[src/rtl/pc_ctrl.sv]
`default_nettype none
// ============================================================================
// Module   : pc_ctrl
// Brief    : PC sequencing FSM driving fetch requests and counter enable/load.
// Revision : 1.0  initial release
// ============================================================================
module pc_ctrl #(
    parameter int DATAWIDTH  = 5,
    parameter int UPPERLIMIT = 28
) (
    input  logic                 clk,
    input  logic                 clr,
    input  logic                 start,
    input  logic                 halt,
    input  logic                 stall,
    input  logic                 br_req,
    input  logic [DATAWIDTH-1:0] br_target,
    input  logic [DATAWIDTH-1:0] pc_value,
    input  logic                 imem_ready,
    output logic                 imem_req,
    output logic                 pc_en,
    output logic                 pc_load,
    output logic [DATAWIDTH-1:0] pc_data,
    output logic                 busy,
    output logic                 wrap,
    output logic                 err
);

    localparam logic [DATAWIDTH-1:0] LIMIT = DATAWIDTH'(UPPERLIMIT);

    typedef enum logic [2:0] {
        S_IDLE   = 3'd0,
        S_REQ    = 3'd1,
        S_ADV    = 3'd2,
        S_REDIR  = 3'd3,
        S_HALTED = 3'd4
    } state_t;

    state_t                 state_q, state_d;
    logic                   pend_q, pend_d;
    logic [DATAWIDTH-1:0]   tgt_q, tgt_d;
    logic                   err_d;
    logic                   active_w;
    logic                   br_ok_w;
    logic                   br_bad_w;

    assign active_w = (state_q != S_IDLE) && (state_q != S_HALTED);
    assign br_ok_w  = br_req && active_w && (br_target <= LIMIT);
    assign br_bad_w = br_req && active_w && (br_target > LIMIT);

    always_comb begin
        state_d = state_q;
        pend_d  = pend_q;
        tgt_d   = tgt_q;
        err_d   = err | br_bad_w;

        if (state_q == S_REDIR)
            pend_d = 1'b0;
        // A fresh request beats the clear in REDIR and overwrites any unserviced one
        if (br_ok_w) begin
            pend_d = 1'b1;
            tgt_d  = br_target;
        end

        case (state_q)
            S_IDLE:   if (start) state_d = S_REQ;
            S_REQ: begin
                if (halt)
                    state_d = S_HALTED;
                else if (pend_q || br_ok_w)
                    state_d = S_REDIR;
                else if (imem_ready && !stall)
                    state_d = S_ADV;
            end
            S_ADV:    state_d = S_REQ;
            S_REDIR:  state_d = S_REQ;
            S_HALTED: if (start && !halt) state_d = S_REQ;
            default:  state_d = S_IDLE;
        endcase

        if (state_d == S_HALTED)
            pend_d = 1'b0;
    end

    // Outputs are registered from the next state so they line up with the state they describe
    always_ff @(posedge clk) begin
        if (clr) begin
            state_q  <= S_IDLE;
            pend_q   <= 1'b0;
            tgt_q    <= '0;
            imem_req <= 1'b0;
            pc_en    <= 1'b0;
            pc_load  <= 1'b0;
            pc_data  <= '0;
            busy     <= 1'b0;
            wrap     <= 1'b0;
            err      <= 1'b0;
        end else begin
            state_q  <= state_d;
            pend_q   <= pend_d;
            tgt_q    <= tgt_d;
            imem_req <= (state_d == S_REQ);
            pc_en    <= (state_d == S_ADV);
            pc_load  <= (state_d == S_REDIR);
            pc_data  <= (state_d == S_REDIR) ? tgt_d : '0;
            busy     <= (state_d != S_IDLE) && (state_d != S_HALTED);
            // pc_value holds steady until pc_en fires, so the REQ-cycle value is the ADV value
            wrap     <= (state_d == S_ADV) && (pc_value == LIMIT);
            err      <= err_d;
        end
    end

endmodule
`default_nettype wire
[config.mk]
export PLATFORM = asap7
export DESIGN_NAME = pc_ctrl
export DESIGN_NICKNAME = d
export VERILOG_FILES = /design/src/rtl/pc_ctrl.sv
export SDC_FILE = /design/constraint.sdc
export NUM_CORES = 1
export LEC_CHECK = 0
export BUFFER_PORTS_ARGS = -buffer_cell BUFx3_ASAP7_75t_R
export CAP_MARGIN = 40
export CORE_MARGIN = 2.5
export CORE_UTILIZATION = 55
export CORNER = WC
export DETAILED_ROUTE_END_ITERATION = 8
export GPL_ROUTABILITY_DRIVEN = 0
export PLACE_DENSITY = 0.94
export SKIP_CTS_REPAIR_TIMING = 1
export SLEW_MARGIN = 20
export SYNTH_ARGS = -nofsm -noshare
export SYNTH_HDL_FRONTEND = slang
export SYNTH_SLANG_ARGS = --single-unit
[constraint.sdc]
# times in ps, capacitances in fF
create_clock -name clk -period 800 [get_ports clk]
set_clock_uncertainty 15 [all_clocks]
set_input_delay 80 -clock clk [delete_from_list [all_inputs] [get_ports clk]]
set_output_delay 80 -clock clk [all_outputs]
set_load 0.5 [all_outputs]
== Yosys cells after proc, flatten, opt, wreduce, memory -nomap -nowiden ==
Cells that the tools add are included.

* Flip-flop bits (word level): 20
* Word-level logic and storage cells: 52

* Reduce and logical (&&, ||, !) cells: 18
* Equality and inequality tests: 11
* Bitwise gates (word level): 2
* Magnitude comparators: 2
* Mux-type cells: 9

{| class="wikitable"
|+ Operators by type and width
! kind !! number
|-
| $mux 3 || 5
|-
| $eq 3x2->1 const B || 4
|-
| $pmux 3 s4 || 1
|-
| $logic_and 1x1->1 || 8
|-
| $eq 3x1->1 const B || 2
|-
| $eq 3x3->1 const B || 2
|-
| $ne 3x3->1 const B || 2
|-
| $reduce_bool 3->1 || 2
|-
| $reduce_or 2->1 || 3
|-
| $eq 5x5->1 const B || 1
|-
| $gt 5x5->1 const B || 1
|-
| $le 5x5->1 const B || 1
|-
| $mux 5 || 1
|-
| $logic_not 3->1 || 1
|-
| $logic_not 1->1 || 2
|-
| $mux 1 || 2
|-
| $reduce_bool 2->1 || 1
|-
| $logic_or 1x1->1 || 1
|-
| $not 1->1 || 1
|-
| $or 1x1->1 || 1
|}

== Longest topological paths before layout ==
* Depth after elaboration: 11
* Mapped depth: 6
* Gate-level depth less buffers: 5

== Least setup slack after synthesis ==
OpenSTA, ideal clock, no wires.

* Path kind: register to register
* Start: register state_q[1]
* End: register pc_data[0]
* Cell stages (with the launch flop): 6
* Data required time: 755.0 ps
* Slack: 434.8 ps
* Arrival time: 320.2 ps
* Path buffers: 0
* Setup time: 30.0 ps
* Cell sequence: DFFHQNx1 -> INVx1 -> OR4x2 -> AO21x2 -> AO211x2 -> NOR2x1

* Cells in the longest elaborated chain, start to end: 11

{| class="wikitable"
|+ Ends and longest elaborated chain
! element !! line !! RTL
|-
| from (decl) || 39 || <nowiki>state_t state_q, state_d;</nowiki>
|-
| from (signal assigned) || 99 || <nowiki>state_q <= state_d;</nowiki>
|-
| $ne 3x3->1 or $reduce_bool 3->1 (tied branches) || 47 || <nowiki>assign active_w = (state_q != S_IDLE) && (state_q != S_HALTED);</nowiki>
|-
| $logic_and 1x1->1 || 47 ||
|-
| $logic_and 1x1->1 (2 in series) || 48 || <nowiki>assign br_ok_w = br_req && active_w && (br_target <= LIMIT);</nowiki>
|-
| $logic_or 1x1->1 || 70 || <nowiki>else if (pend_q || br_ok_w)</nowiki>
|-
| $mux 3 || 70 ||
|-
| $mux 3 || 68 || <nowiki>if (halt)</nowiki>
|-
| $pmux 3 s4 || 65 || <nowiki>case (state_q)</nowiki>
|-
| $eq 3x2->1 || 105 || <nowiki>pc_data <= (state_d == S_REDIR) ? tgt_d : '0;</nowiki>
|-
| $not 1->1 (no line) || n/a ||
|-
| $reduce_or 2->1 (no line) || n/a ||
|-
| to (signal assigned) || 105 ||
|-
| to (decl) || 23 || <nowiki>output logic [DATAWIDTH-1:0] pc_data,</nowiki>
|}

Parallel ways exist; a longest one is shown, timed or not.
A chain may end at the register's enable or synchronous reset.

== Worst setup path after layout ==
* Start: register state_q[1]
* End: register pc_data[2]

Same word-level chain as after synthesis.

==> metrics.md <==
| Metric | Value |
|---|---|
| Outcome | `completed` |
| Vert. Die Dim | `a little under 10 microns` |
| Cell with the most instances after synthesis | `INVx1` |
| Ys async rst share | `0%` |
| Top cell type's share of synthesized area | `a little under half` |
| Via count | `between 800 and 900` |
| Syn_nets | `116` |
| R2r startpoint | `state_q[1]` |
| Share of cells above drive strength 1 | `36.72%` |
| Crit. End Element | `flop` |
| DRT iter0 DRCs | `13` |
| CTS tree | `done` |
| Slew Viols, Final | `0` |
| Design area | `~16 sq um` |
| Period utilisation layout | `between 40 and 50%` |
| Clk root buf | `BUFx2` |
| HPWL after detailed placement | `215.2 microns` |
| Sink Count | `20` |
| DR pass1 iterations | `4` |
| Leakage power | `about 210 nW` |
| Clk slew on worst S/H paths | `50 ps` |
| DP Area | `between 15 and 20 sq um` |
| Die area | `slightly below 100 sq um` |
| Gr usage total | `under 10%` |
| Syn Area/Cell | `0.1306 sq um` |
| Max-cap violations | `0` |
| Fin crit period | `around 400 ps` |
| Gate Count Post-Synth | `around 100` |
| Maximum clock frequency | `2.529 GHz` |
| FILL cells | `between 100 and 150` |
| Pin count of the biggest net entering global routing | `12` |
| CP Class | `reg2reg` |
| Min Hold Slack | `roughly 27 ps` |
| Core footprint | `roughly 22 sq um` |
| Crit-path max FO | `6` |
| Synth-to-Final Area Change | `26.84%` |
| Initial Util | `58.62%` |
| Min-Delay Path Class | `in2reg` |
| Critical Path Start | `state_q[1]` |
| Die X | `approximately 9.8 microns` |
| Antenna Cells | `0` |
| I/O pins | `28` |
| Layout Nets | `146` |
| Worst slew margin | `about three fifths` |
| Count of state elements after synthesis | `20` |
| Worst-Skew Late Latency | `between 60 and 70 ps` |
| Total negative slack | `0 ps` |
| Overflow after GRT | `0` |
| Remaining DRCs | `0` |
| Worst EP required | `a little over 800 ps` |
| Final setup fails | `0` |
| Post-Layout Cell Count | `between 150 and 200` |
| Cells after DPL | `between 150 and 200` |
| Final core utilization | `74.36%` |
| Unrepaired setup endpoints after global routing | `no` |
| First-pass GRT wire length | `390 microns` |
| Cell taking the most area after synthesis | `DFFHQNx1` |
| Crit path DAT | `approximately 430 ps` |
| Distinct cells, synth | `24` |
| H-tree depth | `1` |
| Routed wire length | `roughly 240 microns` |
| Top post-synthesis cells by area | `DFFHQNx1 (45%), NOR2x1 (10%), INVx1 (7.1%)` |
| Synth warnings | `1` |
| Routed Antenna Nets | `0` |
| Max clock buf depth | `2` |
| Hold Startpoint | `clr` |
| Syn Std Cell Area | `approximately 13 sq um` |
| Startpoint Class | `flop` |
| Commonest cells post-synth | `INVx1 (21), DFFHQNx1 (20), NOR2x1 (15)` |
| Post-DR wirelength/cell | `approximately 1.5 microns` |
| Post-synthesis sequential area ratio | `45.10%` |
| Worst IR Drop VDD | `between 0.001 and 0.0015 V` |
| Worst-margin pin slew | `between 100 and 150 ps` |
| Vias in the first global route | `approximately 900` |
| Port Buffers | `27` |
| FP Rows | `17` |
| Pwr/cell area | `about 2700 nW/um^2` |
| Post-DR vias/cell | `approximately 5.3` |
| Cts bufs inserted | `3` |
| Ys flop type | `DFFHQNx1` |
| Hold Fails Final Rpt | `0` |
[routing by layer]
metal | wire, microns | track usage (%)
M2 | 88 | 5.522
M3 | 118 | 6.209
M6 | 0 | 0
M5 | 12 | 1.414
M7 | 0 | 0
M4 | 25 | 2.098
[path summary, 6_finish.rpt]
path / endpoint / slack, ps / cells past startpoint
worst max-delay path: pc_data[2] / 405 / 5
worst min-delay path: busy / 27 / 2
worst max register to register: pc_data[2] / 405 / 5
worst min register to register: err / 82 / 2
[sequential cells by signal (all words and copies together), names as in the netlist]
signal    count
pc_data       5
tgt_q         5
state_q       3
busy          1
err           1
imem_req      1
pc_en         1
pc_load       1
pend_q        1
wrap          1
[critical path, cell delays in order (launching register included)]
cell,delay (ps)
DFFHQNx1,112
INVx1,35
OR4x2,82
AO21x2,53
AO211x2,55
NOR2x1,20
[report_power, final]
group | internal [mW] | switching [mW] | leakage [nW]
combinational | 0.00382 | 0.00384 | 154
sequential | 0.0244 | 0.000606 | 52.0
clock | 0.00479 | 0.00656 | 4.71
total | 0.0331 | 0.0110 | 211
[layout make-up]
| type | instances | area, sq um | share of cell area, % |
|---|---|---|---|
| multi-input combinational | 56 | 5.963 | 36.36 |
| timing repair buffer | 27 | 2.362 | 14.40 |
| inverter | 21 | 0.9185 | 5.600 |
| clock buffer | 4 | 0.3353 | 2.044 |
| sequential | 20 | 5.832 | 35.56 |
| tap | 34 | 0.9914 | 6.044 |
[cells in the final DEF (no fill, tap or decap), drive strengths merged, types with 2 or more instances in the layout]
master | Yosys | final
BUF | 2 | 31
INV | 21 | 21
DFFHQN | 20 | 20
NOR2 | 16 | 16
OAI21 | 7 | 7
AO21 | 7 | 7
AND3 | 7 | 7
NAND2 | 3 | 3
OA21 | 3 | 3
AND2 | 3 | 3
AOI22 | 2 | 2
[cell families after synthesis]
group           synth area share, %
simple gates                  23.68
compound gates                22.44
buf+inv                       8.794
flops                         45.10
[metrics by stage]
stage	power [mW]	setup slack, ps
floorplan	0.03136	434.8
global placement	0.03376	402.2
detailed placement	0.03394	400.5
CTS	0.04454	404.6
global route	0.04551	391.8
finish	0.04427	404.7
Power figures use the tool's default switching activity.
